The PDK used here is IHP SG13G2 with a modified .lib file: the timing, capacitance and power values were changed, while the .lef, .gds and wire RC files are unchanged. All results below are for the modified .lib, and differ from what the original PDK gives.

$ cat config.mk
export PLATFORM = ihp-sg13g2
export DESIGN_NAME = mencode_tx
export DESIGN_NICKNAME = d
export VERILOG_FILES = /design/src/rtl/mcode_pkg.sv /design/src/rtl/mhalf_tick.sv /design/src/rtl/mencode_tx.sv
export SDC_FILE = /design/constraint.sdc
export NUM_CORES = 1
export LEC_CHECK = 0
export BUFFER_PORTS_ARGS = -buffer_cell sg13g2_buf_2
export CAP_MARGIN = 20
export CORE_UTILIZATION = 40
export DETAILED_ROUTE_END_ITERATION = 8
export HOLD_SLACK_MARGIN = 0.06
export LIB_FILES = /design/modified/sg13g2_stdcell_typ_1p20V_25C.lib
export PLACE_DENSITY_LB_ADDON = 0.15
export SETUP_SLACK_MARGIN = 0.2
export SLEW_MARGIN = 40
export SYNTH_ARGS = -nofsm -noshare
export SYNTH_HDL_FRONTEND = slang
export SYNTH_HIERARCHICAL = 1
export SYNTH_SLANG_ARGS = --single-unit
$ cat constraint.sdc
create_clock -name clk -period 2.6 [get_ports clk]
set_input_delay 0.26 -clock clk [delete_from_list [all_inputs] [get_ports clk]]
set_output_delay 0.26 -clock clk [all_outputs]
set_load 0.05 [all_outputs]
$ cat src/rtl/mcode_pkg.sv
// rtl/mcode_pkg.sv - shared Manchester state encodings, symbol constants and width helpers
package mcode_pkg;

  typedef enum logic [2:0] {
    ST_IDLE,
    ST_PRE,
    ST_START,
    ST_DATA,
    ST_PAR,
    ST_GAP
  } mstate_t;

  // First half-symbol in bit 1, second half in bit 0.
  localparam logic [1:0] SYM1 = 2'b10;
  localparam logic [1:0] SYM0 = 2'b01;

  function automatic int clog2w(input int v);
    return (v <= 2) ? 1 : $clog2(v);
  endfunction

  function automatic int max3(input int a, input int b, input int c);
    int m;
    m = (a > b) ? a : b;
    return (m > c) ? m : c;
  endfunction

endpackage

$ cat src/rtl/mhalf_tick.sv
// rtl/mhalf_tick.sv - half-symbol strobe and phase generator
module mhalf_tick
  import mcode_pkg::*;
#(
  parameter int HALF_CYC = 1
) (
  input  logic clk,
  input  logic rst,
  input  logic en,
  output logic tick,
  output logic phase
);

  localparam int CW = clog2w(HALF_CYC);
  localparam logic [CW-1:0] LAST = CW'(HALF_CYC - 1);

  logic [CW-1:0] cnt;

  assign tick = en && (cnt == LAST);

  // Held at phase 0 while disabled so every frame starts on a first half.
  always_ff @(posedge clk or posedge rst) begin
    if (rst) begin
      cnt   <= '0;
      phase <= 1'b0;
    end else if (!en) begin
      cnt   <= '0;
      phase <= 1'b0;
    end else if (cnt == LAST) begin
      cnt   <= '0;
      phase <= ~phase;
    end else begin
      cnt <= cnt + 1'b1;
    end
  end

endmodule

$ cat src/rtl/mencode_tx.sv
// rtl/mencode_tx.sv - Manchester transmit framer: preamble, start, data MSB-first, parity, gap
module mencode_tx
  import mcode_pkg::*;
#(
  parameter int DATA_W   = 8,
  parameter int PRE_BITS = 8,
  parameter int HALF_CYC = 1,
  parameter int PARITY   = 1,
  parameter int GAP_BITS = 2
) (
  input  logic              clk,
  input  logic              rst,
  input  logic [DATA_W-1:0] tx_data,
  input  logic              tx_valid,
  output logic              tx_ready,
  output logic              dataout,
  output logic              tx_busy,
  output logic              tx_done
);

  localparam int BCW = clog2w(max3(PRE_BITS, DATA_W, GAP_BITS) + 1);
  localparam logic [BCW-1:0] PRE_LD  = BCW'(PRE_BITS - 1);
  localparam logic [BCW-1:0] DATA_LD = BCW'(DATA_W - 1);
  localparam logic [BCW-1:0] GAP_LD  = BCW'(GAP_BITS - 1);

  mstate_t           state, state_n;
  logic [BCW-1:0]    bit_cnt, bit_cnt_n;
  logic [DATA_W-1:0] shreg;
  logic              par_q;
  logic              tick, phase, bit_end, last;
  logic              bitval, half;
  logic [1:0]        sym;

  mhalf_tick #(.HALF_CYC(HALF_CYC)) u_tick (
    .clk   (clk),
    .rst   (rst),
    .en    (state != ST_IDLE),
    .tick  (tick),
    .phase (phase)
  );

  assign bit_end  = tick & phase;
  assign last     = (bit_cnt == '0);
  assign tx_ready = (state == ST_IDLE);
  assign tx_busy  = (state != ST_IDLE);

  always_comb begin
    state_n   = state;
    bit_cnt_n = bit_cnt;
    tx_done   = 1'b0;
    bitval    = 1'b0;
    case (state)
      ST_IDLE: begin
        if (tx_valid) begin
          state_n   = ST_PRE;
          bit_cnt_n = PRE_LD;
        end
      end
      ST_PRE: begin
        bitval = 1'b1;
        if (bit_end) begin
          if (last) begin
            state_n   = ST_START;
            bit_cnt_n = '0;
          end else begin
            bit_cnt_n = bit_cnt - 1'b1;
          end
        end
      end
      ST_START: begin
        if (bit_end) begin
          state_n   = ST_DATA;
          bit_cnt_n = DATA_LD;
        end
      end
      ST_DATA: begin
        bitval = shreg[DATA_W-1];
        if (bit_end) begin
          if (!last) begin
            bit_cnt_n = bit_cnt - 1'b1;
          end else if (PARITY != 0) begin
            state_n   = ST_PAR;
            bit_cnt_n = '0;
          end else if (GAP_BITS != 0) begin
            state_n   = ST_GAP;
            bit_cnt_n = GAP_LD;
          end else begin
            state_n = ST_IDLE;
            tx_done = 1'b1;
          end
        end
      end
      ST_PAR: begin
        bitval = par_q;
        if (bit_end) begin
          if (GAP_BITS != 0) begin
            state_n   = ST_GAP;
            bit_cnt_n = GAP_LD;
          end else begin
            state_n = ST_IDLE;
            tx_done = 1'b1;
          end
        end
      end
      ST_GAP: begin
        if (bit_end) begin
          if (last) begin
            state_n = ST_IDLE;
            tx_done = 1'b1;
          end else begin
            bit_cnt_n = bit_cnt - 1'b1;
          end
        end
      end
      default: state_n = ST_IDLE;
    endcase
  end

  assign sym  = bitval ? SYM1 : SYM0;
  assign half = phase ? sym[0] : sym[1];

  always_ff @(posedge clk or posedge rst) begin
    if (rst) begin
      state   <= ST_IDLE;
      bit_cnt <= '0;
    end else begin
      state   <= state_n;
      bit_cnt <= bit_cnt_n;
    end
  end

  always_ff @(posedge clk or posedge rst) begin
    if (rst) begin
      shreg   <= '0;
      par_q   <= 1'b0;
      dataout <= 1'b0;
    end else begin
      if (state == ST_IDLE && tx_valid) begin
        shreg <= tx_data;
        par_q <= ^tx_data;
      end else if (state == ST_DATA && bit_end) begin
        shreg <= shreg << 1;
      end
      // Line sits at the idle level outside the active part of a frame.
      dataout <= (state == ST_IDLE || state == ST_GAP) ? 1'b0 : half;
    end
  end

endmodule

$ cat ihp-sg13g2_excerpts/config.mk
# From ihp-sg13g2/config.mk (excerpt)
# A value set with ?= is a default, which the design's own settings replace.
export DONT_USE_CELLS += \
sg13g2_lgcp_1 \
sg13g2_sighold \
sg13g2_slgcp_1 \
sg13g2_dfrbp_2
export MIN_ROUTING_LAYER    ?= Metal2
export MAX_ROUTING_LAYER    ?= Metal5
$ cat ihp-sg13g2_excerpts/tech.lef
# From ihp-sg13g2/lef/sg13g2_tech.lef (excerpt)
LAYER Metal1
  TYPE ROUTING ;
  DIRECTION HORIZONTAL ;
  PITCH 0.42 ;
  WIDTH 0.16 ;
END Metal1
LAYER Metal2
  TYPE ROUTING ;
  DIRECTION VERTICAL ;
  PITCH 0.48 ;
  WIDTH 0.20 ;
END Metal2
LAYER Metal3
  TYPE ROUTING ;
  DIRECTION HORIZONTAL ;
  PITCH 0.42 ;
  WIDTH 0.20 ;
END Metal3
LAYER Metal4
  TYPE ROUTING ;
  DIRECTION VERTICAL ;
  PITCH 0.48 ;
  WIDTH 0.20 ;
END Metal4
LAYER Metal5
  TYPE ROUTING ;
  DIRECTION HORIZONTAL ;
  PITCH 0.42 ;
  WIDTH 0.20 ;
END Metal5
# From ihp-sg13g2/lef/sg13g2_stdcell.lef (excerpt)
SITE CoreSite
  CLASS CORE ;
  SIZE 0.48 BY 3.78 ;
END CoreSite
$ cat ihp-sg13g2_excerpts/setRC.tcl
# From ihp-sg13g2/setRC.tcl (excerpt)
# Resistance in kohm and capacitance in pF, per um of wire. Final timing uses extracted values instead.
set_layer_rc -layer Metal2 -resistance 2.53519E-03 -capacitance 1.69121E-04
set_layer_rc -layer Metal3 -resistance 1.54329E-03 -capacitance 1.82832E-04
set_layer_rc -layer Metal4 -resistance 6.31424E-04 -capacitance 1.66454E-04
set_layer_rc -layer Metal5 -resistance 6.84051E-04 -capacitance 8.57431E-05
set_wire_rc -signal -resistance 2.07259E-03 -capacitance 1.73072E-04
set_wire_rc -clock -resistance 2.48603E-03 -capacitance 1.44812E-04
$ cat ihp-sg13g2_excerpts/modified/cells.lib
/* Modified .lib (not the original IHP SG13G2 values) */
/* Excerpt of the modified library that the flow read. Cells: for some kinds of gate, the type with
   the most instances after synthesis of run 1. Some cells of the worst setup path after layout of
   run 1 are included. Some of that path's arcs have their delay table, with only the index points
   near the path's slews and loads. Of an arc's conditions, only those that set its delay on the
   path are kept. The other tables are samples, cut to their first index points. Other cells,
   attributes and tables are omitted. */
/* /design/modified/sg13g2_stdcell_typ_1p20V_25C.lib (modified) */
library (sg13g2_stdcell_typ_1p20V_25C) {
  delay_model : table_lookup;
  capacitive_load_unit (1,pf);
  leakage_power_unit : "1pW";
  time_unit : "1ns";
  voltage_unit : "1V";
  input_threshold_pct_fall : 50;
  input_threshold_pct_rise : 50;
  nom_voltage : 1.2;
  output_threshold_pct_fall : 50;
  output_threshold_pct_rise : 50;
  slew_lower_threshold_pct_fall : 20;
  slew_lower_threshold_pct_rise : 20;
  slew_upper_threshold_pct_fall : 80;
  slew_upper_threshold_pct_rise : 80;
  power_lut_template (POWER_7x7ds1) {
    variable_1 : input_transition_time;
    variable_2 : total_output_net_capacitance;
  }
  lu_table_template (TIMING_DELAY_7x7ds1) {
    variable_1 : input_net_transition;
    variable_2 : total_output_net_capacitance;
  }
  power_lut_template (passive_POWER_7x1ds1) {
    variable_1 : input_transition_time;
  }
  cell (sg13g2_a21oi_1) {
    area : 9.072;
    cell_leakage_power : 141.951;
    pin (Y) {
      direction : "output";
      function : "!((A1*A2)+B1)";
      max_capacitance : 0.3;
    }
    pin (A1) {
      direction : "input";
      capacitance : 0.0022303;
      rise_capacitance : 0.00220958;
      fall_capacitance : 0.00225102;
    }
    pin (A2) {
      direction : "input";
      capacitance : 0.00225662;
      rise_capacitance : 0.00229091;
      fall_capacitance : 0.00222234;
    }
    pin (B1) {
      direction : "input";
      capacitance : 0.00212993;
      rise_capacitance : 0.00218211;
      fall_capacitance : 0.00207776;
    }
  }
  cell (sg13g2_a221oi_1) {
    area : 14.5152;
    pin (Y) {
      direction : "output";
      function : "!((A1*A2)+(B1*B2)+C1)";
      max_capacitance : 0.3;
      timing () {
        related_pin : "B2";
        timing_sense : negative_unate;
        timing_type : combinational;
        when : "(A1 * !A2 * B1 * !C1)";
        cell_rise (TIMING_DELAY_7x7ds1) {
          index_1 ("0.0186, 0.0966, 0.174");
          index_2 ("0.0234, 0.039");
          values ( \
            "0.359073, 0.519659", \
            "0.39498, 0.555956", \
            "0.426279, 0.58745" \
          );
        }
      }
    }
    pin (A1) {
      direction : "input";
      capacitance : 0.00219525;
      rise_capacitance : 0.00217652;
      fall_capacitance : 0.00221397;
    }
    pin (A2) {
      direction : "input";
      capacitance : 0.00222183;
      rise_capacitance : 0.00225756;
      fall_capacitance : 0.0021861;
    }
    pin (B1) {
      direction : "input";
      capacitance : 0.00216415;
      rise_capacitance : 0.002158;
      fall_capacitance : 0.00217031;
    }
    pin (B2) {
      direction : "input";
      capacitance : 0.00223524;
      rise_capacitance : 0.00228308;
      fall_capacitance : 0.0021874;
    }
    pin (C1) {
      direction : "input";
      capacitance : 0.00211337;
      rise_capacitance : 0.00217069;
      fall_capacitance : 0.00205604;
    }
  }
  cell (sg13g2_and2_1) {
    area : 9.072;
    cell_leakage_power : 242.194;
    pin (X) {
      direction : "output";
      function : "(A*B)";
      max_capacitance : 0.3;
      timing () {
        related_pin : "A";
        timing_sense : positive_unate;
        timing_type : combinational;
        cell_fall (TIMING_DELAY_7x7ds1) {
          index_1 ("0.0186, 0.0966, 0.174");
          index_2 ("0.001, 0.0234, 0.039");
          values ( \
            "0.0496148, 0.0988222, 0.129555", \
            "0.079145, 0.129579, 0.160436", \
            "0.0975506, 0.149395, 0.180434" \
          );
        }
      }
    }
    pin (A) {
      direction : "input";
      capacitance : 0.00251713;
      rise_capacitance : 0.00251893;
      fall_capacitance : 0.00251533;
    }
    pin (B) {
      direction : "input";
      capacitance : 0.00251076;
      rise_capacitance : 0.0025636;
      fall_capacitance : 0.00245791;
    }
  }
  cell (sg13g2_buf_1) {
    area : 7.2576;
    cell_leakage_power : 159.96;
    pin (X) {
      direction : "output";
      function : "A";
      max_capacitance : 0.3;
      timing () {
        related_pin : "A";
        timing_sense : positive_unate;
        timing_type : combinational;
        cell_rise (TIMING_DELAY_7x7ds1) {
          index_1 ("0.0186, 0.0966, 0.174");
          index_2 ("0.001, 0.0234");
          values ( \
            "0.0516889, 0.119928", \
            "0.0862933, 0.155197", \
            "0.10794, 0.17761" \
          );
        }
      }
    }
    pin (A) {
      direction : "input";
      capacitance : 0.00165227;
      rise_capacitance : 0.00167369;
      fall_capacitance : 0.00163086;
    }
  }
  cell (sg13g2_dfrbpq_1) {
    area : 48.9888;
    cell_leakage_power : 1112.92;
    pin (Q) {
      direction : "output";
      function : "IQ";
      max_capacitance : 0.3;
      timing () {
        related_pin : "CLK";
        timing_sense : non_unate;
        timing_type : rising_edge;
        cell_fall (TIMING_DELAY_7x7ds1) {
          index_1 ("0.0186, 0.0966");
          index_2 ("0.0234, 0.039");
          values ( \
            "0.263489, 0.307101", \
            "0.311035, 0.35482" \
          );
        }
      }
    }
    pin (CLK) {
      direction : "input";
      capacitance : 0.00235423;
      rise_capacitance : 0.00252395;
      fall_capacitance : 0.00215622;
      internal_power () {
        rise_power (passive_POWER_7x1ds1) {
          index_1 ("0.0186, 0.0966");
          values ( \
            "0.017233, 0.0166304" \
          );
        }
      }
    }
    pin (D) {
      direction : "input";
      capacitance : 0.00120668;
      rise_capacitance : 0.0011981;
      fall_capacitance : 0.00121526;
    }
    pin (RESET_B) {
      direction : "input";
      capacitance : 0.00432366;
      rise_capacitance : 0.0043321;
      fall_capacitance : 0.00431662;
    }
    ff (IQ,IQN) {
      clear : "RESET_B'";
      clocked_on : "CLK";
      next_state : "D";
    }
  }
  cell (sg13g2_inv_1) {
    area : 5.4432;
    cell_leakage_power : 158.768;
    pin (Y) {
      direction : "output";
      function : "!(A)";
      max_capacitance : 0.3;
      timing () {
        related_pin : "A";
        timing_sense : negative_unate;
        timing_type : combinational;
        cell_fall (TIMING_DELAY_7x7ds1) {
          index_1 ("0.0966, 0.174, 0.3294");
          index_2 ("0.001, 0.0234, 0.039");
          values ( \
            "0.0369063, 0.109601, 0.144598", \
            "0.0468783, 0.141262, 0.18244", \
            "0.0594903, 0.188641, 0.241761" \
          );
        }
      }
    }
    pin (A) {
      direction : "input";
      capacitance : 0.00237998;
      rise_capacitance : 0.00242294;
      fall_capacitance : 0.00233704;
    }
  }
  cell (sg13g2_mux2_1) {
    area : 18.144;
    cell_leakage_power : 349.801;
    pin (X) {
      direction : "output";
      function : "(!S*A0)+(S*A1)";
      max_capacitance : 0.3;
      timing () {
        related_pin : "A0";
        timing_sense : positive_unate;
        timing_type : combinational;
        cell_rise (TIMING_DELAY_7x7ds1) {
          index_1 ("0.0186, 0.0966, 0.174");
          index_2 ("0.001, 0.0234, 0.039");
          values ( \
            "0.0521009, 0.0986729, 0.127947", \
            "0.0755211, 0.122313, 0.15165", \
            "0.0914583, 0.138839, 0.16827" \
          );
        }
      }
      internal_power () {
        related_pin : "S";
        rise_power (POWER_7x7ds1) {
          index_1 ("0.0186, 0.0966");
          index_2 ("0.001, 0.0234");
          values ( \
            "0.0134336, 0.0139969", \
            "0.0132984, 0.0138332" \
          );
        }
      }
    }
    pin (A0) {
      direction : "input";
      capacitance : 0.00278055;
      rise_capacitance : 0.00282301;
      fall_capacitance : 0.00273808;
    }
    pin (A1) {
      direction : "input";
      capacitance : 0.00288461;
      rise_capacitance : 0.0029269;
      fall_capacitance : 0.00284232;
    }
    pin (S) {
      direction : "input";
      capacitance : 0.00505031;
      rise_capacitance : 0.00509659;
      fall_capacitance : 0.00500403;
    }
  }
  cell (sg13g2_nand2_1) {
    area : 7.2576;
    cell_leakage_power : 173.053;
    pin (Y) {
      direction : "output";
      function : "!(A*B)";
      max_capacitance : 0.3;
    }
    pin (A) {
      direction : "input";
      capacitance : 0.00279935;
      rise_capacitance : 0.00283981;
      fall_capacitance : 0.00275889;
    }
    pin (B) {
      direction : "input";
      capacitance : 0.00288878;
      rise_capacitance : 0.00300315;
      fall_capacitance : 0.00277439;
    }
  }
  cell (sg13g2_nand3_1) {
    area : 9.072;
    pin (Y) {
      direction : "output";
      function : "!(A*B*C)";
      max_capacitance : 0.3;
      timing () {
        related_pin : "C";
        timing_sense : negative_unate;
        timing_type : combinational;
        cell_fall (TIMING_DELAY_7x7ds1) {
          index_1 ("0.0186, 0.0966, 0.174");
          index_2 ("0.001, 0.0234");
          values ( \
            "0.0542935, 0.182887", \
            "0.0787483, 0.212575", \
            "0.0948945, 0.237674" \
          );
        }
      }
    }
    pin (A) {
      direction : "input";
      capacitance : 0.00279338;
      rise_capacitance : 0.00282827;
      fall_capacitance : 0.00275849;
    }
    pin (B) {
      direction : "input";
      capacitance : 0.00291921;
      rise_capacitance : 0.00302146;
      fall_capacitance : 0.00281695;
    }
    pin (C) {
      direction : "input";
      capacitance : 0.00288979;
      rise_capacitance : 0.00300724;
      fall_capacitance : 0.00277235;
    }
  }
  cell (sg13g2_nor2_1) {
    area : 7.2576;
    cell_leakage_power : 116.922;
    pin (Y) {
      direction : "output";
      function : "!(A+B)";
      max_capacitance : 0.3;
    }
    pin (A) {
      direction : "input";
      capacitance : 0.00255417;
      rise_capacitance : 0.00253023;
      fall_capacitance : 0.00257811;
    }
    pin (B) {
      direction : "input";
      capacitance : 0.00245201;
      rise_capacitance : 0.00251393;
      fall_capacitance : 0.00239009;
    }
  }
  cell (sg13g2_nor3_2) {
    area : 16.3296;
    pin (Y) {
      direction : "output";
      function : "!(A+B+C)";
      max_capacitance : 0.6;
      timing () {
        related_pin : "A";
        timing_sense : negative_unate;
        timing_type : combinational;
        cell_rise (TIMING_DELAY_7x7ds1) {
          index_1 ("0.0966, 0.174");
          index_2 ("0.001, 0.0468");
          values ( \
            "0.0882481, 0.28074", \
            "0.102091, 0.300955" \
          );
        }
      }
    }
    pin (A) {
      direction : "input";
      capacitance : 0.00483814;
      rise_capacitance : 0.00478288;
      fall_capacitance : 0.00489339;
    }
    pin (B) {
      direction : "input";
      capacitance : 0.00483151;
      rise_capacitance : 0.00483013;
      fall_capacitance : 0.00483289;
    }
    pin (C) {
      direction : "input";
      capacitance : 0.00468035;
      rise_capacitance : 0.00482425;
      fall_capacitance : 0.00453645;
    }
  }
  cell (sg13g2_o21ai_1) {
    area : 9.072;
    cell_leakage_power : 322.932;
    pin (Y) {
      direction : "output";
      function : "!((A1+A2)*B1)";
      max_capacitance : 0.3;
      timing () {
        related_pin : "A1";
        timing_sense : negative_unate;
        timing_type : combinational;
        cell_rise (TIMING_DELAY_7x7ds1) {
          index_1 ("0.0186, 0.0966");
          index_2 ("0.001, 0.0234");
          values ( \
            "0.0487943, 0.163248", \
            "0.0696043, 0.186903" \
          );
        }
      }
    }
    pin (A1) {
      direction : "input";
      capacitance : 0.00320297;
      rise_capacitance : 0.00329097;
      fall_capacitance : 0.00311497;
    }
    pin (A2) {
      direction : "input";
      capacitance : 0.00317357;
      rise_capacitance : 0.00335116;
      fall_capacitance : 0.00299598;
    }
    pin (B1) {
      direction : "input";
      capacitance : 0.00304915;
      rise_capacitance : 0.00313464;
      fall_capacitance : 0.00296366;
    }
  }
  cell (sg13g2_or2_1) {
    area : 9.072;
    cell_leakage_power : 140.172;
    pin (X) {
      direction : "output";
      function : "(A+B)";
      max_capacitance : 0.3;
      timing () {
        related_pin : "A";
        timing_sense : positive_unate;
        timing_type : combinational;
        cell_rise (TIMING_DELAY_7x7ds1) {
          index_1 ("0.0186, 0.0966, 0.174");
          index_2 ("0.001, 0.0234, 0.039");
          values ( \
            "0.0445297, 0.0966494, 0.130961", \
            "0.073889, 0.126422, 0.160776", \
            "0.0928226, 0.146043, 0.180364" \
          );
        }
      }
    }
    pin (A) {
      direction : "input";
      capacitance : 0.00264156;
      rise_capacitance : 0.00263145;
      fall_capacitance : 0.00265166;
    }
    pin (B) {
      direction : "input";
      capacitance : 0.00245792;
      rise_capacitance : 0.00251339;
      fall_capacitance : 0.00240244;
    }
  }
  cell (sg13g2_xnor2_1) {
    area : 14.5152;
    cell_leakage_power : 286.307;
    pin (Y) {
      direction : "output";
      function : "!(A^B)";
      max_capacitance : 0.3;
      timing () {
        related_pin : "A";
        timing_sense : non_unate;
        timing_type : combinational;
        cell_rise (TIMING_DELAY_7x7ds1) {
          index_1 ("0.0186, 0.0966, 0.174");
          index_2 ("0.001, 0.0234, 0.039");
          values ( \
            "0.0380773, 0.13049, 0.193443", \
            "0.0573565, 0.153008, 0.216215", \
            "0.069333, 0.172457, 0.23621" \
          );
        }
      }
      internal_power () {
        related_pin : "B";
        rise_power (POWER_7x7ds1) {
          index_1 ("0.0186, 0.0966, 0.174");
          index_2 ("0.001, 0.0234, 0.039");
          values ( \
            "0.00795466, 0.0079216, 0.00774113", \
            "0.00761747, 0.00777512, 0.00773681", \
            "0.00762305, 0.00778906, 0.00773407" \
          );
        }
      }
    }
    pin (A) {
      direction : "input";
      capacitance : 0.00404769;
      rise_capacitance : 0.00407159;
      fall_capacitance : 0.00402379;
    }
    pin (B) {
      direction : "input";
      capacitance : 0.00366358;
      rise_capacitance : 0.00367892;
      fall_capacitance : 0.00364825;
    }
  }
}
# results with the modified .lib
Word-level counts from Yosys, hierarchy flattened. Cells that the tools add are included.

$add $sub $neg: 2. $mul: 0. Div/mod/pow operators: 0. $lt $le $gt $ge: 0. Equality and inequality tests: 17. Shift operators: 0. Muxes and demuxes: 31. Bitwise operators: 3. Reduce and logical (&&, ||, !) cells: 13.

Operator list (count): $mux W4 (7); $mux W3 (9); $ne A2 B2 Y1 const B (11); $pmux W4 S5 (1); $pmux W3 S6 (1); $mux W8 (2); $mux W1 (9); $reduce_and A9 Y1 (1); $reduce_xor A8 Y1 (1); $reduce_and A7 Y1 (1); $eq A3 B2 Y1 const B (2); $eq A3 B3 Y1 const B (2); $reduce_bool A5 Y1 (1); $logic_not A4 Y1 (1); $sub A4 B1 Y4 const B (1); $eq A3 B1 Y1 const B (1); $logic_and A1 B1 Y1 (3); $logic_not A3 Y1 (1); $pmux W1 S3 (1); $reduce_bool A3 Y1 (1); $mux W2 (1); $ne A2 B1 Y1 const B (1); $not A1 Y1 (2); $reduce_bool A2 Y1 (1); other kinds (4) (4).

Register bits after elaboration: 19. Bits in latches: 0. RAM bits: 0. ROM bits: 0. Output and inout bits: 4. Logic and storage cells: 73. Memories kept: 0.

Depth between registers and ports, before layout. Gate-level depths: netlist of run 1.

Word-level depth: 6. Mapped depth: 10.

Hierarchy. Netlist of run 1, hierarchy kept.

By module, submodules not included: mencode_tx (times used 1, cells each 109, area each 1857.9 um^2, sequential area each 832.8 um^2); mhalf_tick (times used 1, cells each 4, area each 74.4 um^2, sequential area each 49.0 um^2).

Least setup slack after synthesis of run 1. Ideal clock, no wire load.

Path kind: register -> register. From: register state[1]. To: register bit_cnt[1]. Setup time: 0.156 ns. Data arrival time: 1.553 ns. Required time: 2.444 ns. Path slack: 0.892 ns. Cell stages (with the launch flop): 11. Buffers on the path: 3. Cell sequence: dfrbpq_1 buf_4 nor3_2 inv_1 buf_1 and2_1 and3_1 a221oi_1 buf_2 a21o_1 nand3_1.

Elaborated cells between the ends (all ways): 19.

RTL lines: start, declared (RTL line mencode_tx.sv:26) `mstate_t state, state_n;`; start signal, assigned (RTL line mencode_tx.sv:127) `state <= state_n;`; $logic_not A3 Y1 (*); named net tx_ready (RTL line mencode_tx.sv:15) `output logic tx_ready,`; $reduce_bool A5 Y1 (no line) or $ne A2 B2 Y1 (tied branches); $reduce_and A7 Y1 (no line); end signal, assigned (RTL line mencode_tx.sv:128) `bit_cnt <= bit_cnt_n;`; end, declared (RTL line mencode_tx.sv:27) `logic [BCW-1:0] bit_cnt, bit_cnt_n;`.

Mark *: on every way through the listed nets, which the timed path passes. The rest lies on a longest branch. A chain may end at the register's enable or synchronous reset.

Worst setup path in the final report of run 1.
From: register state[1]. To: register bit_cnt[1].

Longest elaborated chain between the ends: 5. Elaborated cells between the ends (all ways): 19.

RTL lines: $reduce_bool A3 Y1 (RTL line mencode_tx.sv:37) `.en (state != ST_IDLE),`; $logic_and A1 B1 Y1 (RTL line mhalf_tick.sv:19) `assign tick = en && (cnt == LAST);`; $and A1 B1 Y1 (RTL line mencode_tx.sv:42) `assign bit_end = tick & phase;`; $ne A2 B1 Y1 (no line) or $ne A2 B2 Y1 (tied branches); $reduce_and A7 Y1 (no line).

Parallel ways exist; a longest one is shown, timed or not.

The excerpt's cells in the synthesized netlist of run 1.
Cells by type: dfrbpq_1 (count 18, total area 881.8 um^2); mux2_1 (count 15, total area 272.2 um^2); o21ai_1 (count 9, total area 81.6 um^2); nand2_1 (count 9, total area 65.3 um^2); xnor2_1 (count 8, total area 116.1 um^2); nor2_1 (count 6, total area 43.5 um^2); inv_1 (count 6, total area 32.7 um^2); nand3_1 (count 5, total area 45.4 um^2); a21oi_1 (count 4, total area 36.3 um^2); buf_1 (count 4, total area 29.0 um^2); a221oi_1 (count 2, total area 29.0 um^2); and2_1 (count 2, total area 18.1 um^2); nor3_2 (count 1, total area 16.3 um^2); or2_1 (count 1, total area 9.1 um^2); other types (11) (count 23, total area 255.8 um^2); total (count 113, total area 1932.3 um^2).

Cell delays on the worst setup path of the routed design of run 1. Loads are pin plus wire capacitance. Wire resistance can move a delay away from a plain table lookup.

Path kind: register -> register. Clock arrival at the launching flip-flop: 0.1854 ns.

Arc by arc: dfrbpq_1 (timing arc CLK->Q, edge in and out rise->fall, input wire delay 0.0000 ns, slew at the input 0.0522 ns, load 0.0278 pF, cell delay 0.2960 ns); nor3_2 (timing arc A->Y, edge in and out fall->rise, input wire delay 0.0004 ns, slew at the input 0.1144 ns, load 0.0184 pF, cell delay 0.1651 ns); inv_1 (timing arc A->Y, edge in and out rise->fall, input wire delay 0.0003 ns, slew at the input 0.1456 ns, load 0.0116 pF, cell delay 0.0843 ns); and2_1 (timing arc A->X, edge in and out fall->fall, input wire delay 0.0001 ns, slew at the input 0.0612 ns, load 0.0162 pF, cell delay 0.0995 ns); and3_1 (timing arc B->X, edge in and out fall->fall, input wire delay 0.0002 ns, slew at the input 0.0530 ns, load 0.0030 pF, cell delay 0.0766 ns); a221oi_1 (timing arc B2->Y, edge in and out fall->rise, input wire delay 0.0000 ns, slew at the input 0.0208 ns, load 0.0270 pF, cell delay 0.3965 ns); a21o_1 (timing arc B1->X, edge in and out rise->rise, input wire delay 0.0002 ns, slew at the input 0.4538 ns, load 0.0051 pF, cell delay 0.1972 ns); nand3_1 (timing arc C->Y, edge in and out rise->fall, input wire delay 0.0000 ns, slew at the input 0.0581 ns, load 0.0021 pF, cell delay 0.0733 ns).

Data arrival time: 1.5751 ns. Required time: 2.6405 ns. Path slack: 1.0654 ns.

# results with the modified .lib
==> results of run 1 <==
-- Yosys cell counts, drive strengths merged (2+ instances only) --
| cell | number | area, um2 |
|---|---|---|
| dfrbpq | 18 | 881.8 |
| mux2 | 16 | 292.1 |
| nand2 | 9 | 65.32 |
| o21ai | 9 | 81.65 |
| xnor2 | 8 | 116.1 |
| buf | 7 | 61.69 |
| inv | 6 | 32.66 |
| nor2 | 6 | 43.55 |
| nor2b | 6 | 58.06 |
| nand3 | 5 | 45.36 |
| a21oi | 4 | 36.29 |
| nand2b | 4 | 36.29 |
| nor3 | 4 | 43.55 |
| a21o | 2 | 25.40 |
| a221oi | 2 | 29.03 |
| a22oi | 2 | 21.70 |
| and2 | 2 | 18.14 |
-- flip-flops by register name (all words and copies together), names as in the netlist --
name,cells
bit_cnt,4
dataout,1
par_q,1
shreg,8
state,3
u_tick/phase,1
-- worst reg2reg max path, delay by kind of cell, from the launching register on --
kind	cells	stage delay [ns]
buffers and inverters	1	0.08
AND/OR/NAND/NOR	4	0.42
flip-flops	1	0.30
AO/OA/AOI/OAI	2	0.60
-- how the worst min path moves through the flow --
stage,end,start,cells past startpoint,slack (ns)
final,shreg[3]$_DFFE_PP0P_,tx_data[3],2,0.24
after global routing,shreg[3]$_DFFE_PP0P_,tx_data[3],2,0.21
after CTS,shreg[0]$_DFFE_PP0P_,tx_data[0],2,0.23
after detailed placement,par_q$_DFFE_PP0P_,par_q$_DFFE_PP0P_,2,0.33
after global placement,par_q$_DFFE_PP0P_,par_q$_DFFE_PP0P_,2,0.33
after floorplan,par_q$_DFFE_PP0P_,par_q$_DFFE_PP0P_,2,0.31
-- cell families after synthesis --
group,Yosys count
buffers and inverters,13
and+or+nand+nor,39
DFF,18
xor gates and xnor gates,8
AOI/OAI and AO/OA,19
muxes,16
-- per-stage QoR --
stage | hold WS (ns) | cell area, um2 | power (mW) | utilization (%)
4_1_cts | 0.2338 | 2090 | 1.524 | 44.44
2_1_floorplan | 0.3087 | 1932 | 1.344 | -
3_5_place_dp | 0.3340 | 2034 | 1.416 | 43.25
6_report | 0.2398 | 2090 | 1.515 | 44.44
5_1_grt | 0.2094 | 2090 | 1.598 | 44.44
3_3_place_gp | 0.3277 | 2034 | 1.413 | 43.25
-- per-layer routing --
| metal | vias to the layer above | GRT usage [%] | wire length (um) |
|---|---|---|---|
| Metal4 | 0 | 0 | 80 |
| Metal2 | 376 | 12.00 | 1659 |
| Metal3 | 14 | 6.172 | 1230 |
| Metal1 | 436 | - | - |
| Metal5 | - | 0 | 0 |
-- power groups by stage --
stage	registers [mW]	clock network, mW	logic, mW
finish	0.920	0.112	0.482
global placement	0.931	0	0.482
floorplan	0.919	0	0.425
CTS	0.921	0.115	0.488
global route	0.932	0.131	0.536
detailed placement	0.931	0	0.485
-- final cells by class --
class                           instances  share of cell area (%)
Multi-Input combinational cell         82                   45.75
Sequential cell                        18                   42.19
Timing Repair Buffer                   19                   7.812
Clock buffer                            5                   2.170
Inverter                                6                   1.562
Clock inverter                          2                  0.5208
==> out/metrics.csv, run 1 <==
stage;metric;value;unit
run_status;status;finished, final reports clean;
floorplanning;taps;0;
final_layout;antenna_cells;0;
placed_design;place.port_buffers;14;
yosys;synth-simple-area-share;18.31;%
critical_path;rrSetupSlack;1.07;ns
global_route;antenna_found_initial;0;
clock_network;cts_made_buffers;5;
clock_network;hold_buffers;0;
sta;skew;0.002681;ns
power_and_ir_drop;switching_share;20.29;%
sta;rsz0062_at_grt;no;
critical_path;crit_family;compound AO/OA/AOI/OAI gates;
yosys;ys_seq_elements;18;
sta;period_share;59.02;%
critical_path;worstReg2RegEnd;bit_cnt[1]$_DFFE_PP0P_;
yosys;avgSynthCellArea;17.10;um2
global_route;grt_start_max_net_pins;9;
detailed_routing;post_drt_wl_per_cell;22.49;um
yosys;yosysWarnings;4;
floorplanning;die_y;104.5;um
critical_path;crit_type;register to register;
final_layout;layout.nets;143;
critical_path;critPathMaxStageDelay;0.40;ns
floorplanning;initial_utilization;41.09;%
yosys;syn_inst;113;
sta;max_freq;0.6516;GHz
critical_path;reg2reg_from;state[1]$_DFFE_PP0P_;
critical_path;required;2.64;ns
final_layout;drive_above_1_share;17.42;%
critical_path;critPathCaptureType;register;
floorplanning;rows;18;
floorplanning;die_area;0.01092;mm2
sta;fin_ws;1.065;ns
clock_network;cts-htree-levels;2;
detailed_routing;first_iter_violations;28;
sta;hold_violations;0;
power_and_ir_drop;pwr-share-clk;7.4;%
floorplanning;boundaryPins;15;
yosys;netlist_area;0.001932;mm2
detailed_routing;avgViaCountPerCell;6.258;
power_and_ir_drop;internal_power;1.207;mW
yosys;yosysSeqAreaShare;45.64;%
placed_design;place_ws;1.082;ns
yosys;synth-xor-area-share;6.010;%
critical_path;path_buf_inv;1;
clock_network;cts-resized-gates;0;
final_layout;final_cells;132;
critical_path;arrival;1.58;ns
final_layout;area_growth;8.169;%
final_layout;multi_input_area;956.2;um2
power_and_ir_drop;switchingPower;0.3073;mW
critical_path;cp_max_fo;7;
yosys;ys_types;25;
sta;finalSetupViolations;0;
clock_network;cts_sinks;18;
critical_path;cp.depth;7;
final_layout;final_common_cell;buf_2;
yosys;synthFlopType;dfrbpq_1;
sta;tightestPinTransition;0.5748;ns
yosys;synth_nets;124;
final_layout;fillCellCount;299;
yosys;synthMuxAreaShare;15.12;%
detailed_routing;via_count;826;
critical_path;start_kind;register;
sta;drv_fanout;0;
clock_network;cts_tree;built;
critical_path;critical_path.endpoint;bit_cnt[1]$_DFFE_PP0P_;
power_and_ir_drop;peakVddDrop;3612;uV
sta;setup_tns;0;ns
detailed_routing;dr.pass1.iters;4;
critical_path;crit_path_cell_trace;nor3_2, inv_1, and2_1, and3_1, a221oi_1, a21o_1, nand3_1;
detailed_routing;wl;2969;um
final_layout;regArea;881.8;um2
yosys;synth-compound-area-share;10.04;%
floorplanning;die_w;104.5;um
placed_design;post-dp-hpwl;2295;um
placed_design;dp.cells;125;
sta;max_slew_margin;77.07;%
clock_network;clk_pin_slew_worst_paths;0.05;ns
global_route;overflow;0;
power_and_ir_drop;seqPwrFrac;60.8;%
placed_design;place.gp.congestion;0.4645;
clock_network;clock_path_buffers;2;
critical_path;crit_start;state[1]$_DFFE_PP0P_;
sta;finalCriticalPeriod;1.535;ns
power_and_ir_drop;pwr-share-comb;31.8;%
detailed_routing;antenna_left;0;
critical_path;reg2reg_depth;7;
clock_network;worstSkewPairLatency;0.19;ns
power_and_ir_drop;leakage;401.3;nW
power_and_ir_drop;p_per_area;724.7;mW/mm2
global_route;grtUsageTotal;4.351;%
global_route;grt_first_pass_wirelength;5068;um
detailed_routing;drc_errors;0;
min_path;hp-class;input port to register;
global_route;first_global_vias;839;
yosys;synth_comb_area_leader;simple AND/OR/NAND/NOR gates;
final_layout;layout_common_cells;19 x buf_2, 18 x dfrbpq_1, 15 x mux2_1;
clock_network;post-cts-setup-buffers;0;
critical_path;crit_slowest_cell;a221oi_1;
sta;slew_viol_final;0;
flow_run;maxCapViolCount;0;
floorplanning;coreArea;0.004703;mm2
clock_network;clock-root-buffer;buf_2;
No activity file was read; power rests on OpenSTA's default activity.
==> run 2: changes to the inputs <==
clock period = 1.45 ns   (was 2.6 ns; I/O delays follow)
# results with the modified .lib
==> out/metrics.csv, run 2 (same netlist as run 1, synthesis figures left out) <==
stage;metric;value;unit
min_path;hp-class;input port to register;
critical_path;crit_slowest_cell;dfrbpq_2;
critical_path;rrSetupSlack;0.20;ns
critical_path;crit_family;buffers and inverters;
critical_path;start_kind;register;
power_and_ir_drop;seqPwrFrac;56.8;%
critical_path;cp_max_fo;8;
placed_design;place.gp.congestion;0.4787;
sta;skew;0.009512;ns
sta;max_slew_margin;91.57;%
sta;hold_violations;0;
final_layout;largest_reg_flops;8;
power_and_ir_drop;leakage;375.8;nW
floorplanning;boundaryPins;15;
floorplanning;initial_utilization;41.09;%
power_and_ir_drop;p_per_area;1277;mW/mm2
critical_path;required;1.50;ns
final_layout;area_growth;17.93;%
clock_network;cts_sinks;18;
final_layout;fillCellCount;298;
critical_path;crit_type;register to register;
clock_network;clock-root-buffer;buf_2;
detailed_routing;dr_wl_metal4;79;um
sta;finalSetupViolations;0;
global_route;antenna_found_initial;0;
clock_network;clk_pin_slew_worst_paths;0.06;ns
power_and_ir_drop;internal_power;2.293;mW
detailed_routing;wl_metal2;1967;um
final_layout;drive_above_1_share;23.18;%
global_route;grtUsageTotal;4.747;%
sta;max_freq;0.8030;GHz
power_and_ir_drop;pwr-share-comb;36.0;%
detailed_routing;drc_errors;0;
critical_path;arrival;1.29;ns
detailed_routing;wl;3413;um
floorplanning;die_area;0.01092;mm2
critical_path;worstReg2RegEnd;bit_cnt[2]$_DFFE_PP0P_;
critical_path;critPathMaxStageDelay;0.27;ns
flow_run;maxCapViolCount;0;
clock_network;cts_made_buffers;5;
detailed_routing;post_drt_wl_per_cell;22.60;um
clock_network;clock_path_buffers;2;
final_layout;final_common_cell;buf_2;
power_and_ir_drop;power;2.911;mW
global_route;overflow;0;
global_route;first_global_vias;916;
critical_path;reg2reg_depth;7;
floorplanning;die_y;104.5;um
sta;drv_fanout;0;
detailed_routing;via_count;887;
min_path;min_to;shreg[5]$_DFFE_PP0P_;
critical_path;cp.depth;7;
sta;rsz0062_at_grt;yes;
final_layout;layout_common_cells;22 x buf_2, 20 x buf_1, 15 x mux2_1;
final_layout;antenna_cells;0;
detailed_routing;wl_metal3;1366;um
floorplanning;rows;18;
power_and_ir_drop;switching_share;21.19;%
clock_network;cts-htree-levels;2;
sta;period_share;85.88;%
clock_network;worstSkewPairLatency;0.19;ns
critical_path;crit_path_frequent_cell;a221oi_1;
placed_design;post-dp-hpwl;2460;um
min_path;hold_depth;2;
global_route;grt_start_max_net_pins;9;
final_layout;fin_area;0.002279;mm2
power_and_ir_drop;switchingPower;0.6167;mW
critical_path;crit_start;state[0]$_DFFE_PP0P_;
final_layout;utilization;48.46;%
run_status;status;finished, final reports clean;
clock_network;cts_tree;built;
critical_path;critPathCaptureType;register;
floorplanning;coreArea;0.004703;mm2
detailed_routing;first_iter_violations;50;
critical_path;crit_path_cell_trace;buf_1, or2_1, and3_1, a221oi_1, buf_2, a221oi_1, nand2b_1;
sta;finalCriticalPeriod;1.245;ns
final_layout;layout.nets;162;
floorplanning;die_w;104.5;um
detailed_routing;dr.pass1.iters;4;
final_layout;largest-register;shreg;
detailed_routing;avgViaCountPerCell;5.874;
global_route;grt_first_pass_wirelength;5594;um
sta;slew_viol_final;0;
final_layout;top_regs;shreg (8), bit_cnt (4), state (3);
floorplanning;taps;0;
critical_path;reg2reg_from;state[0]$_DFFE_PP0P_;
power_and_ir_drop;pwr-share-clk;7.2;%
sta;tightestPinTransition;0.2114;ns
placed_design;place.port_buffers;14;
min_path;hp-start;tx_data[5];
detailed_routing;antenna_left;0;
placed_design;place_area;0.002097;mm2
power_and_ir_drop;peakVddDrop;12430;uV
critical_path;path_buf_inv;2;
[run 2: cell count changes in the layout (fill, tap and decap cells not counted), sizes merged]
cell	before	now
buf	24	43
[run 2: power groups by stage]
| stage | Combinational, mW | Clock [mW] | Sequential [mW] |
|---|---|---|---|
| after floorplan | 0.814 | 0 | 1.65 |
| after global placement | 0.924 | 0 | 1.65 |
| after detailed placement | 0.937 | 0 | 1.66 |
| after CTS | 0.986 | 0.212 | 1.64 |
| after global routing | 1.15 | 0.233 | 1.68 |
| final | 1.05 | 0.209 | 1.65 |
[run 2: worst max-delay path by stage]
stage	end	slack [ns]
final	bit_cnt[2]$_DFFE_PP0P_	0.20
after global routing	bit_cnt[2]$_DFFE_PP0P_	0.09
after CTS	tx_done	0.17
after detailed placement	bit_cnt[3]$_DFFE_PP0P_	0.15
after global placement	bit_cnt[3]$_DFFE_PP0P_	0.20
after floorplan	bit_cnt[1]$_DFFE_PP0P_	-0.07
[run 2: timing repair]
| item | 4_1_cts | 5_1_grt |
|---|---|---|
| hold buffers | 0 | 0 |
| gates resized for setup | 2 | 7 |
| endpoints found under the setup margin | 4 | 13 |
| pin swaps | 3 | 4 |
| setup buffers | 4 | 8 |
[run 2: final cells by class]
class	count	area (um2)	area share [%]
multi-input cells	82	972.5	42.68
flip-flops and latches	18	889.1	39.01
repair buffers	38	323.0	14.17
clock buffers	5	45.36	1.990
inverters	6	38.10	1.672
clock inverters	2	10.89	0.4777
[run 2: metal layers]
| layer | share of wire, % | global-route usage [%] | vias to the layer above |
|---|---|---|---|
| Metal1 | - | - | 475 |
| Metal2 | 58 | 12.41 | 397 |
| Metal3 | 40 | 7.145 | 15 |
| Metal4 | 2.3 | 0.1354 | 0 |
| Metal5 | 0 | 0 | - |
[run 2: per-stage QoR]
stage          TNS [ns]  instances  hold slack (ns)  setup slack (ns)
5_1_grt               0        151          0.09019           0.09346
3_3_place_gp          0        132           0.3239            0.2049
4_1_cts               0        143           0.1146            0.1734
2_1_floorplan   -0.1866        113           0.2527          -0.06764
6_report              0        151           0.1178            0.2047
3_5_place_dp          0        132           0.3250            0.1454
==> run 3: changes to the inputs <==
clock period = 1.55 ns   (was 1.45 ns; I/O delays follow)
# results with the modified .lib
==> out/metrics.csv, run 3 (same netlist as run 1, synthesis figures left out) <==
stage;metric;value;unit
critical_path;crit_family;simple AND/OR/NAND/NOR gates;
critical_path;arrival;1.34;ns
placed_design;place_area;0.002068;mm2
critical_path;required;1.59;ns
clock_network;cts_sinks;18;
detailed_routing;dr_wl_metal4;74;um
clock_network;clk_pin_slew_worst_paths;0.06;ns
detailed_routing;dr.pass1.iters;2;
floorplanning;die_area;0.01092;mm2
global_route;overflow;0;
sta;drv_fanout;0;
placed_design;place.gp.congestion;0.4780;
run_status;status;finished, final reports clean;
power_and_ir_drop;pwr-share-clk;7.2;%
clock_network;clock_path_buffers;2;
critical_path;crit_path_cell_trace;nor3_2, inv_4, and2_1, and3_1, a221oi_1, buf_2, buf_1, o21ai_1, nand2b_1;
clock_network;clock-root-buffer;buf_2;
min_path;hp-class;input port to register;
final_layout;drive_above_1_share;20.95;%
sta;finalCriticalPeriod;1.296;ns
final_layout;final_common_cell;buf_2;
power_and_ir_drop;pwr-share-comb;35.1;%
sta;fin_ws;0.2538;ns
global_route;grt_first_pass_wirelength;5241;um
final_layout;layout.nets;159;
sta;rsz0062_at_grt;no;
sta;hold_violations;0;
clock_network;worstSkewPairLatency;0.19;ns
detailed_routing;avgViaCountPerCell;5.757;
final_layout;largest-register;shreg;
critical_path;path_buf_inv;3;
floorplanning;taps;0;
clock_network;cts_tree;built;
sta;whs;0.1305;ns
sta;max_slew_margin;90.47;%
detailed_routing;via_count;852;
final_layout;top_regs;shreg (8), bit_cnt (4), state (3);
detailed_routing;wl_metal3;1339;um
global_route;grt_start_max_net_pins;9;
detailed_routing;first_iter_violations;61;
placed_design;place.port_buffers;14;
placed_design;post-dp-hpwl;2327;um
floorplanning;die_y;104.5;um
sta;max_freq;0.7715;GHz
detailed_routing;wl;3240;um
sta;period_share;83.63;%
critical_path;crit_type;register to register;
final_layout;area_growth;16.15;%
final_layout;utilization;47.72;%
power_and_ir_drop;switchingPower;0.5575;mW
final_layout;largest_reg_flops;8;
sta;finalSetupViolations;0;
floorplanning;rows;18;
global_route;grtUsageTotal;4.583;%
floorplanning;coreArea;0.004703;mm2
critical_path;cp_max_fo;7;
sta;skew;0.009121;ns
power_and_ir_drop;switching_share;20.75;%
sta;slew_viol_final;0;
flow_run;maxCapViolCount;0;
detailed_routing;wl_metal2;1825;um
critical_path;start_kind;register;
critical_path;critPathMaxStageDelay;0.27;ns
global_route;antenna_found_initial;0;
final_layout;fillCellCount;291;
detailed_routing;antenna_left;0;
power_and_ir_drop;peakVddDrop;9516;uV
critical_path;critPathCaptureType;register;
placed_design;place_ws;0.1525;ns
global_route;first_global_vias;912;
final_layout;antenna_cells;0;
floorplanning;die_w;104.5;um
detailed_routing;post_drt_wl_per_cell;21.89;um
detailed_routing;drc_errors;0;
critical_path;crit_slowest_cell;dfrbpq_2;
sta;setup_tns;0;ns
power_and_ir_drop;p_per_area;1197;mW/mm2
floorplanning;initial_utilization;41.09;%
power_and_ir_drop;internal_power;2.128;mW
power_and_ir_drop;leakage;379.5;nW
sta;tightestPinTransition;0.2389;ns
clock_network;cts_made_buffers;5;
clock_network;cts-htree-levels;2;
final_layout;layout_common_cells;20 x buf_2, 19 x buf_1, 15 x mux2_1;
floorplanning;boundaryPins;15;
final_layout;fin_area;0.002244;mm2
power_and_ir_drop;seqPwrFrac;57.8;%
-- run 3: changes by cell type in the layout (fill, tap and decap cells not counted), sizes merged --
cell  before  now
buf       43   40
-- run 3: power groups by stage --
stage                     Sequential (mW)  Clock, mW  Combinational, mW
after floorplan                      1.54          0              0.735
after global placement               1.55          0              0.837
after detailed placement             1.56          0              0.845
after global routing                 1.57      0.222               1.03
final                                1.55      0.192              0.942
after CTS                            1.54      0.199              0.888
-- run 3: routing by layer --
| metal | vias up | track usage, % | share of wire (%) |
|---|---|---|---|
| Metal1 | 467 | - | - |
| Metal2 | 371 | 11.55 | 56 |
| Metal3 | 14 | 7.313 | 41 |
| Metal4 | 0 | 0 | 2.3 |
| Metal5 | - | 0 | 0 |
-- run 3: cell type report --
class | count | area (um2) | area share (%)
sequential | 18 | 889.1 | 39.61
timing repair buffer | 35 | 297.6 | 13.26
clock buffer | 5 | 45.36 | 2.021
multi-input combinational | 82 | 963.4 | 42.93
clock inverter | 2 | 10.89 | 0.4850
inverter | 6 | 38.10 | 1.698
-- run 3: through the flow --
step / total power, mW / instances
2_1_floorplan: 2.277 / 113
3_3_place_gp: 2.392 / 129
3_5_place_dp: 2.407 / 129
4_1_cts: 2.630 / 139
5_1_grt: 2.820 / 148
6_report: 2.686 / 148
-- run 3: worst paths after layout --
path                       slack (ns)                     end                  from  cells after the start
max                              0.25  bit_cnt[2]$_DFFE_PP0P_  state[0]$_DFFE_PP0P_                      9
min                              0.13    shreg[0]$_DFFE_PP0P_            tx_data[0]                      2
max reg2reg                      0.25  bit_cnt[2]$_DFFE_PP0P_  state[0]$_DFFE_PP0P_                      9
min reg2reg                      0.35       par_q$_DFFE_PP0P_     par_q$_DFFE_PP0P_                      2
max in group asynchronous        0.98    shreg[6]$_DFFE_PP0P_                   rst                      3
min in group asynchronous        0.18  u_tick/phase$_DFF_PP0_                   rst                      2
-- run 3: what timing repair did --
item | in CTS | in global routing
hold buffers | 0 | 0
resized for setup | 0 | 8
pin swaps | 2 | 2
setup buffers | 3 | 9
setup endpoints to repair | 3 | 5
